**config.mk**
```make
export PLATFORM = ihp-sg13g2
export DESIGN_NAME = seq_prime_detector_flat
export DESIGN_NICKNAME = d
export VERILOG_FILES = /design/src/rtl/seq_prime_detector_if.sv /design/src/rtl/seq_prime_detector.sv /design/src/flat_wrapper.sv
export SDC_FILE = /design/constraint.sdc
export NUM_CORES = 1
export LEC_CHECK = 0
export BUFFER_PORTS_ARGS = -buffer_cell sg13g2_buf_4
export CORE_ASPECT_RATIO = 1.25
export CORE_MARGIN = 18
export CORE_UTILIZATION = 44
export CTS_BUF_LIST = sg13g2_buf_4
export DETAILED_ROUTE_END_ITERATION = 8
export PLACE_DENSITY = 0.67
export SYNTH_ARGS = -nofsm -noshare
export SYNTH_HDL_FRONTEND = slang
export SYNTH_SLANG_ARGS = --single-unit
export TNS_END_PERCENT = 50
```
**constraint.sdc**
```tcl
create_clock -name clk -period 11.53 [get_ports clk]
set_clock_uncertainty 0.2 [all_clocks]
set_input_delay 1.153 -clock clk [delete_from_list [all_inputs] [get_ports clk]]
set_output_delay 1.153 -clock clk [all_outputs]
set_load 0.03 [all_outputs]
```
**src/rtl/seq_prime_detector_if.sv**
```systemverilog
// Request/result bundle for the sequential prime detector.
// The master drives start/number; the slave returns busy/done/is_prime/factor.
interface seq_prime_detector_if #(
    parameter int WIDTH = 8
);
    logic             start;
    logic [WIDTH-1:0] number;
    logic             busy;
    logic             done;
    logic             is_prime;
    logic [WIDTH-1:0] factor;

    modport master (
        output start, number,
        input  busy, done, is_prime, factor
    );

    modport slave (
        input  start, number,
        output busy, done, is_prime, factor
    );
endinterface

```
**src/rtl/seq_prime_detector.sv**
```systemverilog
// Iterative trial-division primality checker: one candidate divisor per clock,
// reporting is_prime and the smallest prime factor through a start/busy/done handshake.
module seq_prime_detector #(
    parameter int WIDTH = 8
) (
    input  logic                 clk,
    input  logic                 rst_n,
    seq_prime_detector_if.slave  bus
);
    localparam int DW = WIDTH + 1;
    localparam int PW = 2 * DW;

    typedef enum logic [1:0] {
        S_IDLE  = 2'd0,
        S_CHECK = 2'd1,
        S_DONE  = 2'd2
    } state_t;

    state_t           state_q, state_d;
    logic [WIDTH-1:0] n_q, n_d;
    logic [DW-1:0]    d_q, d_d;
    logic             is_prime_q, is_prime_d;
    logic [WIDTH-1:0] factor_q, factor_d;
    logic             done_q, done_d;
    logic             busy_q, busy_d;

    logic [PW-1:0]    sq;
    logic [DW-1:0]    divisor;
    logic [DW-1:0]    rem;

    // Squared candidate is kept wide so the d*d > n test never truncates.
    assign sq      = PW'(d_q) * PW'(d_q);
    // d is zero only outside CHECK; substituting 1 keeps the divider defined.
    assign divisor = (d_q == '0) ? DW'(1) : d_q;
    assign rem     = {1'b0, n_q} % divisor;

    always_comb begin
        state_d    = state_q;
        n_d        = n_q;
        d_d        = d_q;
        is_prime_d = is_prime_q;
        factor_d   = factor_q;
        case (state_q)
            S_IDLE: begin
                if (bus.start) begin
                    n_d        = bus.number;
                    d_d        = DW'(2);
                    is_prime_d = 1'b0;
                    factor_d   = '0;
                    state_d    = S_CHECK;
                end
            end
            S_CHECK: begin
                if (n_q < WIDTH'(2)) begin
                    is_prime_d = 1'b0;
                    factor_d   = '0;
                    state_d    = S_DONE;
                end else if (sq > PW'(n_q)) begin
                    is_prime_d = 1'b1;
                    factor_d   = '0;
                    state_d    = S_DONE;
                end else if (rem == '0) begin
                    // d*d <= n here, so d fits in WIDTH bits.
                    is_prime_d = 1'b0;
                    factor_d   = d_q[WIDTH-1:0];
                    state_d    = S_DONE;
                end else if (d_q == DW'(2)) begin
                    d_d = DW'(3);
                end else begin
                    d_d = d_q + DW'(2);
                end
            end
            S_DONE: begin
                state_d = S_IDLE;
            end
            default: begin
                state_d = S_IDLE;
            end
        endcase
        busy_d = (state_d != S_IDLE);
        done_d = (state_d == S_DONE);
    end

    always_ff @(posedge clk or negedge rst_n) begin
        if (!rst_n) begin
            state_q    <= S_IDLE;
            n_q        <= '0;
            d_q        <= '0;
            is_prime_q <= 1'b0;
            factor_q   <= '0;
            done_q     <= 1'b0;
            busy_q     <= 1'b0;
        end else begin
            state_q    <= state_d;
            n_q        <= n_d;
            d_q        <= d_d;
            is_prime_q <= is_prime_d;
            factor_q   <= factor_d;
            done_q     <= done_d;
            busy_q     <= busy_d;
        end
    end

    assign bus.busy     = busy_q;
    assign bus.done     = done_q;
    assign bus.is_prime = is_prime_q;
    assign bus.factor   = factor_q;
endmodule
```
**src/flat_wrapper.sv**
```systemverilog
// flat-port wrapper written by rule: the top's interface ports become plain ports
module seq_prime_detector_flat 
#(
    parameter int WIDTH = 8
)
  (clk, rst_n, bus_start, bus_number, bus_busy, bus_done, bus_is_prime, bus_factor);
  seq_prime_detector_if #(.WIDTH(WIDTH)) bus_i ();
  input  logic clk;
  input  logic rst_n;
  input wire logic [$bits(bus_i.start)-1:0] bus_start;
  input wire logic [$bits(bus_i.number)-1:0] bus_number;
  output wire logic [$bits(bus_i.busy)-1:0] bus_busy;
  output wire logic [$bits(bus_i.done)-1:0] bus_done;
  output wire logic [$bits(bus_i.is_prime)-1:0] bus_is_prime;
  output wire logic [$bits(bus_i.factor)-1:0] bus_factor;
  assign bus_i.start = bus_start;
  assign bus_i.number = bus_number;
  assign bus_busy = bus_i.busy;
  assign bus_done = bus_i.done;
  assign bus_is_prime = bus_i.is_prime;
  assign bus_factor = bus_i.factor;
  seq_prime_detector #(.WIDTH(WIDTH)) u_core (.clk(clk), .rst_n(rst_n), .bus(bus_i));
endmodule
```
==> summary.txt, run 1 <==
Starting Density = 44.60%
Nature of the critical path startpoint = register
Syn_area_per_cell = 10.64 µm²
# H-tree levels = 2
CTS tree = built
Antenna Diode Count = 0
Post-route ant nets = 0
Post-synth top cells = nand2_1, o21ai_1, buf_1, nor2_1, a21oi_1
Max FO, Critical Path = 8
Post-layout minimum cycle time = 6.298 ns
Multi-input combinational cell area = 7737 µm²
Sequential share of the synthesized area = 12.38%
Count leader, synth = nand2_1
Clock Tree Buf Depth = 2
Fin area = 10,000 µm²
Measured slew at the worst slew-check pin = 0.5348 ns
Gpl congestion = 0.5295
Max Cap Viol = 0
Critical path class = reg2reg
PortBufs = 17
DR WL/cell = 25.78 µm
Post-synth top area cell = dfrbpq_1
Crit end category = register
Total CTS buffers = 5
Yosys warnings = 1
Initial antenna violation count = 0
Max-slew headroom = 78.67%
Fmax = 158.8 MHz
Seq cells post-synth = 25
Critical path's slowest cell = a221oi_1
Critical path's top delay family = simple AND/OR/NAND/NOR gates
Fin cells = 931
Drt first pass iters = 5
Reg area = 1225 µm²
Post-synth cell types = 35
Chip height = 203.7 µm
Primary FF master, synth = dfrbpq_1
Fillers = 1,500
CTS root buf = buf_4
Placed insts = 923
Max-fanout violation count = 0
Hold Fails Final Rpt = 0
Vias in the first global route = 6,129
Area of the core = 22,190 µm²
Setup Buffers After CTS = 0
Placement Rows = 44
Slowest stage delay, CP = 0.35 ns
Gr usage total = 9.253%
Clock Latency Late Sink = 0.19 ns
Nets@finish = 941
Worst-path clk slew = 0.05 ns
Share of the synthesized area in the top cell type = 12.38%
Final setup fails = 0
Cts hold-fix bufs = 0
Tap Cells = 0
Placed inst area = 9916 µm²
GRT Residual Overflow = 0
Share of layout cells above drive strength 1 = 3.759%
Outcome = finished clean
Number of remaining DRC errors = 0
Die Wd = 170.1 µm
Largest net degree at the start of global routing = 9
DRC marker count from the first detailed-route iteration = 521
Final wirelength = 24,000 µm
Clk sinks = 25
Area Growth Syn to Fin = 1.082%
HP Class = reg2reg
Vias per std cell = 7.083
Cells after synthesis = 930
Total Die Area = 34,660 µm²
RSZ-0062 raised after global routing = no
Detailed placement HPWL = 19,520 µm
Final period util = 54.62%
# IOs = 22
Largest cells by area after synthesis = dfrbpq_1, o21ai_1, nand2_1
Worst Path Required = 11.39 ns
Setup TNS = 0 ns
First-pass GRT wire length = 38,450 µm
WP data arrival = 6.16 ns
Critical path buffer and inverter count = 3
Mapped Area = 9898 µm²
Vias = 6,594
Post-cts resize count = 0
Max-slew violations = 0
-- kinds of logic (layout without fill, tap and decap cells) --
kind of cell | Yosys count | after routing | share of synthesized area, %
other cells | 1 | 4 | 0.07334
flops | 25 | 25 | 12.38
mux | 18 | 18 | 3.300
buf+inv | 128 | 126 | 9.387
compound gates | 250 | 250 | 25.53
simple gates | 450 | 450 | 40.83
xor+xnor | 58 | 58 | 8.507
-- layer usage --
metal   up-vias  routed length, µm  part of all wire (%)  global-route usage (%)
Metal1     3260                  -                     -                       -
Metal2     2980              12070                    50                   24.57
Metal3      343               9723                    41                   13.13
Metal4       11               2130                   8.9                  0.5945
Metal5        -                 76                  0.32                       0
-- registers in the layout, summed over array words and instances, names as in the netlist --
signal,count
u_core.bus.done,1
u_core.bus.factor,4
u_core.n_q,8
u_core.bus.is_prime,1
u_core.d_q,9
u_core.state_q,1
u_core.bus.busy,1
-- layout by cell type (no fill, tap or decap), types with 25 or more instances in the layout --
master,Yosys,routed
nand2_1,121,121
o21ai_1,105,105
nor2_1,85,85
buf_1,85,71
a21oi_1,70,70
xnor2_1,44,44
nand3_1,42,42
inv_1,30,33
nor3_1,31,31
a22oi_1,28,28
a21o_1,26,26
dfrbpq_1,25,25
-- per-stage QoR --
step                hold WS (ns)  setup slack (ns)  utilization (%)
floorplan                 0.1640             6.733                -
global placement          0.1018             5.650            44.68
detailed placement        0.1107             5.428            44.68
CTS                       0.1243             5.381            45.08
global route              0.1394             4.758            45.08
finish                    0.1136             5.232            45.08
-- layout make-up --
class / count / area share [%]
repair buffers: 88 / 7.617
flip-flops and latches: 25 / 12.24
tie cells: 4 / 0.2902
clock buffers: 5 / 0.7254
inverters: 30 / 1.632
clock inverters: 3 / 0.1632
multi-input cells: 776 / 77.33
-- worst paths after layout --
kind	start	to	slack [ns]	depth (start not counted)
max in group asynchronous	rst_n	u_core.d_q[5]$_DFFE_PN0P_	9.69	3
max	u_core.d_q[7]$_DFFE_PN0P_	u_core.d_q[1]$_DFFE_PN0P_	5.23	28
min reg2reg	u_core.bus.is_prime$_DFFE_PN0P_	u_core.bus.is_prime$_DFFE_PN0P_	0.11	2
min in group asynchronous	rst_n	u_core.bus.factor[1]$_DFFE_PN0P_	0.96	1
min	u_core.bus.is_prime$_DFFE_PN0P_	u_core.bus.is_prime$_DFFE_PN0P_	0.11	2
max reg2reg	u_core.d_q[7]$_DFFE_PN0P_	u_core.d_q[1]$_DFFE_PN0P_	5.23	28
-- worst min-delay path, cell delays in order (launching register included) --
cell	delay [ns]
dfrbpq_1	0.20
nand2_1	0.04
o21ai_1	0.05
Power of run 1 is not shown: default switching activity piles up to over one toggle a cycle in this logic, so the estimate is an artifact.
==> run 2: changes to the inputs <==
Clock period 11.53 ns to 6.15 ns, I/O delays scaled along.
==> summary.txt, run 2 (synthesis gave the netlist of run 1 again) <==
Outcome = finished clean
R2R depth = 30 (+7.1%)
WP data arrival = 5.66 ns (-0.50 ns)
CP endpoint = u_core.d_q[4]$_DFFE_PN0P_
CP startpoint = u_core.d_q[2]$_DFFE_PN0P_
Gr usage total = 9.319% (+0.066 points)
Max-slew violations = 0 (unchanged)
Antenna Diode Count = 0 (unchanged)
Max-slew headroom = 81.34% (+2.7 points)
Share of layout cells above drive strength 1 = 4.284% (+0.52 points)
Min-delay src = u_core.bus.factor[3]$_DFFE_PN0P_
Gpl congestion = 0.5207 (-1.7%)
Clk sinks = 25 (unchanged)
Fillers = 1,482 (-1.2%)
First-pass GRT wire length = 38,680 µm (+0.60%)
Nature of the critical path startpoint = register
Commonest cells after routing, fill and taps aside = nand2_1, o21ai_1, buf_1
Area of the core = 22,190 µm² (unchanged)
Critical path buffer and inverter count = 5 (+2)
Vias per std cell = 6.974 (-1.5%)
RR Startpoint = u_core.d_q[2]$_DFFE_PN0P_
Starting Density = 44.60% (unchanged)
Final wirelength = 24,470 µm (+2.0%)
Crit end category = register
Max Cap Viol = 0 (unchanged)
Worst-path clk slew = 0.05 ns (about the same)
Critical path's slowest cell = a221oi_1
Fmax = 172.5 MHz (+8.7%)
Max FO, Critical Path = 8 (unchanged)
Placement Rows = 44 (unchanged)
# IOs = 22 (unchanged)
Clock Tree Buf Depth = 2 (unchanged)
Top reg by flops = u_core.d_q
CTS root buf = buf_4
Reg area = 1225 µm² (unchanged)
CTS tree = built
PortBufs = 17 (unchanged)
HP Class = reg2reg
Hold Fails Final Rpt = 0 (unchanged)
Largest net degree at the start of global routing = 9 (unchanged)
Measured slew at the worst slew-check pin = 0.4679 ns (-0.06696 ns)
Final period util = 94.24% (+40 points)
Initial antenna violation count = 0 (unchanged)
Total Die Area = 34,660 µm² (unchanged)
DRC marker count from the first detailed-route iteration = 600 (+15%)
Critical path's top delay family = simple AND/OR/NAND/NOR gates
Setup TNS = 0 ns (unchanged)
Number of remaining DRC errors = 0 (unchanged)
Die Wd = 170.1 µm (unchanged)
Multi-input combinational cell area = 7737 µm² (unchanged)
Vias = 6,674 (+1.2%)
Largest register FFs = 9 (unchanged)
Commonest non-fill, non-tap cell in the layout = nand2_1
Placed inst area = 9952 µm² (+0.37%)
Fin area = 10,240 µm² (+2.3%)
Max-fanout violation count = 0 (unchanged)
# H-tree levels = 2 (unchanged)
Area Growth Syn to Fin = 3.447%
Vias in the first global route = 6,137 (+0.13%)
Drt first pass iters = 4 (-1)
Clock Latency Late Sink = 0.19 ns (about the same)
Post-layout minimum cycle time = 5.796 ns (-0.5018 ns)
Total CTS buffers = 5 (unchanged)
Post-route ant nets = 0 (unchanged)
GRT Residual Overflow = 0 (unchanged)
DR WL/cell = 25.57 µm (-0.82%)
Chip height = 203.7 µm (unchanged)
Worst Path Required = 6.02 ns (-5.37 ns)
Tap Cells = 0 (unchanged)
RR Endpoint = u_core.d_q[4]$_DFFE_PN0P_
Nets@finish = 967 (+2.8%)
Slowest stage delay, CP = 0.39 ns (+0.04 ns)
Crit. path cell count = 30 (+7.1%)
CP dominant cell by count = buf_1
Reg-to-reg setup timing slack = 0.35 ns (-4.88 ns)
Util after Layout = 46.13% (+1.1 points)
Detailed placement HPWL = 19,860 µm (+1.7%)
Final setup fails = 0 (unchanged)
Post-cts resize count = 0 (unchanged)
Critical path class = reg2reg
==> run 2: cell types whose count changed in the layout (fill, tap and decap cells not counted) <==
cell   previous run  this run
buf_4            22        23
buf_2             0         3
buf_8             0         2
buf_1            71        91
==> run 2: routing by layer <==
metal   global-route usage (%)  routed length (µm)
Metal2                   24.71               12220
Metal3                   13.14                9746
Metal4                  0.7366                2497
Metal5                       0                   0
==> run 2: worst register-to-register path: cells and delay by family, from the launching register on <==
kind	cells	stage delay [ns]
xor+xnor	2	0.32
flops	1	0.26
compound gates	9	1.60
mux	1	0.23
buf+inv	5	0.73
simple gates	13	2.36
==> run 2: how the worst min path moves through the flow <==
stage                                        to  slack, ns  cells after the start
6_report       u_core.bus.factor[3]$_DFFE_PN0P_       0.10                      2
5_1_grt        u_core.bus.factor[3]$_DFFE_PN0P_       0.12                      2
4_1_cts        u_core.bus.factor[3]$_DFFE_PN0P_       0.11                      2
3_5_place_dp   u_core.bus.factor[3]$_DFFE_PN0P_        0.1                      2
3_3_place_gp    u_core.bus.is_prime$_DFFE_PN0P_       0.08                      2
2_1_floorplan  u_core.bus.factor[3]$_DFFE_PN0P_       0.16                      2
==> run 2: through the flow <==
stage | hold slack (ns) | std cells | worst slack, ns
after detailed placement | 0.09681 | 928 | 0.06235
after floorplan | 0.1640 | 933 | 1.353
after global routing | 0.1223 | 957 | -0.05795
after global placement | 0.08458 | 928 | 0.2351
after CTS | 0.1057 | 936 | 0.04645
final | 0.1044 | 957 | 0.3541
==> run 2: layout make-up <==
class                      instances  share of cell area (%)
timing repair buffer             114                   9.729
inverter                          30                   1.595
clock buffer                       5                  0.7088
sequential                        25                   11.96
clock inverter                     3                  0.1595
tie                                4                  0.2835
multi-input combinational        776                   75.56
==> run 2: what timing repair did <==
| action | in CTS | in global routing |
|---|---|---|
| setup buffers | 0 | 21 |
| endpoints found under the setup margin | 0 | 13 |
| hold buffers | 0 | 0 |
Power of run 2 is left out for the same reason.
==> run 3: changes to the inputs <==
Settings changed: REMOVE_ABC_BUFFERS from default to 1.
==> summary.txt, run 3 (synthesis gave the netlist of run 1 again) <==
Outcome = finished clean
Post-layout minimum cycle time = 5.660 ns (-0.1359 ns)
Initial antenna violation count = 0 (unchanged)
Placement Rows = 44 (unchanged)
Detailed placement HPWL = 19,670 µm (-0.94%)
CTS tree = built
Starting Density = 44.60% (unchanged)
Clk sinks = 25 (unchanged)
Vias = 6,719 (+0.67%)
Area Growth Syn to Fin = 2.786%
Commonest cells after routing, fill and taps aside = nand2_1, o21ai_1, buf_1
Global routing usage on Metal2 = 24.93% (+0.22 points)
Tap Cells = 0 (unchanged)
Worst-path clk slew = 0.05 ns (about the same)
Setup Buffers After CTS = 0 (unchanged)
Chip height = 203.7 µm (unchanged)
Setup TNS = 0 ns (unchanged)
Final wirelength = 24,380 µm (-0.36%)
GRT Residual Overflow = 0 (unchanged)
Max-fanout violation count = 0 (unchanged)
# H-tree levels = 2 (unchanged)
Largest register FFs = 9 (unchanged)
CP startpoint = u_core.d_q[3]$_DFFE_PN0P_
Vias per std cell = 7.065 (+1.3%)
Post-route setup slack = 0.4900 ns (+0.1359 ns)
Fmax = 176.7 MHz (+2.4%)
First-pass GRT wire length = 38,510 µm (-0.45%)
Fin area = 10,170 µm² (-0.64%)
Nature of the critical path startpoint = register
Final period util = 92.03% (-2.2 points)
Util after Layout = 45.84% (-0.29 points)
Clock Latency Late Sink = 0.20 ns (about the same)
Measured slew at the worst slew-check pin = 0.4227 ns (-0.04519 ns)
Fillers = 1,472 (-0.67%)
Gpl congestion = 0.5194 (-0.25%)
Metal4 global-route usage = 0.9563% (+0.22 points)
Hold Fails Final Rpt = 0 (unchanged)
Critical path class = reg2reg
Total CTS buffers = 5 (unchanged)
Critical path's slowest cell = nor4_2
Place WS = 0.2834 ns (+0.2210 ns)
Antenna Diode Count = 0 (unchanged)
DRC marker count from the first detailed-route iteration = 623 (+3.8%)
CTS root buf = buf_4
Routing usage on Metal3 = 12.86% (-0.27 points)
Drt first pass iters = 5 (+1)
Max-slew headroom = 83.14% (+1.8 points)
Final setup fails = 0 (unchanged)
Die Wd = 170.1 µm (unchanged)
Max FO, Critical Path = 8 (unchanged)
Routed wl Metal3 = 9776 µm (+0.31%)
Post-route ant nets = 0 (unchanged)
Slowest stage delay, CP = 0.33 ns (-0.06 ns)
RR Startpoint = u_core.d_q[3]$_DFFE_PN0P_
Total Die Area = 34,660 µm² (unchanged)
Area of the core = 22,190 µm² (unchanged)
Number of remaining DRC errors = 0 (unchanged)
Post-cts resize count = 0 (unchanged)
Reg-to-reg setup timing slack = 0.49 ns (+0.14 ns)
Cts hold-fix bufs = 0 (unchanged)
HP Class = reg2reg
DR WL/cell = 25.64 µm (+0.27%)
# IOs = 22 (unchanged)
Wl on Metal2 = 12,070 µm (-1.2%)
WP data arrival = 5.53 ns (-0.13 ns)
Clock Tree Buf Depth = 2 (unchanged)
Largest net degree at the start of global routing = 9 (unchanged)
Placed inst area = 9990 µm² (+0.38%)
CP dominant cell by count = o21ai_1
Min-delay src = u_core.bus.factor[3]$_DFFE_PN0P_
Top reg by flops = u_core.d_q
Max Cap Viol = 0 (unchanged)
Crit end category = register
Gr usage total = 9.339% (+0.020 points)
Global route hottest layer = Metal2
Worst Path Required = 6.02 ns (about the same)
Nets@finish = 961 (-0.62%)
Share of layout cells above drive strength 1 = 4.206% (-0.078 points)
PortBufs = 17 (unchanged)
DR WL Metal4 = 2516 µm (+0.76%)
Vias in the first global route = 6,188 (+0.83%)
Commonest non-fill, non-tap cell in the layout = nand2_1
Max-slew violations = 0 (unchanged)
run 3: area by class of cell:
| class | instances | area, µm² | share of cell area (%) |
|---|---|---|---|
| inverters | 30 | 163.3 | 1.605 |
| repair buffers | 108 | 930.8 | 9.149 |
| clock buffers | 5 | 72.58 | 0.7134 |
| tie cells | 4 | 29.03 | 0.2854 |
| flip-flops and latches | 25 | 1225 | 12.04 |
| clock inverters | 3 | 16.33 | 0.1605 |
| multi-input cells | 776 | 7737 | 76.05 |
run 3: through the flow:
step,hold WS [ns],instances
finish,0.1101,951
global route,0.1210,951
detailed placement,0.09264,933
CTS,0.1100,941
floorplan,0.1495,835
global placement,0.09128,933
run 3: final timing paths:
check | depth (start not counted) | to
max in group asynchronous | 3 | u_core.d_q[8]$_DFFE_PN0P_
min in group asynchronous | 1 | u_core.bus.factor[0]$_DFFE_PN0P_
worst min register to register | 2 | u_core.bus.factor[3]$_DFFE_PN0P_
worst min-delay path | 2 | u_core.bus.factor[3]$_DFFE_PN0P_
worst max register to register | 29 | u_core.d_q[1]$_DFFE_PN0P_
worst max-delay path | 29 | u_core.d_q[1]$_DFFE_PN0P_
run 3: metal layers:
layer,vias to the layer above,share of wire [%]
Metal5,-,0.053
Metal2,3083,50
Metal3,334,40
Metal1,3295,-
Metal4,7,10
run 3: worst max-delay path, delay by kind of cell (launching register included):
family	cells	cell delay [ns]
buf+inv	4	0.53
simple gates	11	2.14
compound gates	11	1.84
xor+xnor	3	0.51
flops	1	0.28
Power of run 3 is left out for the same reason.
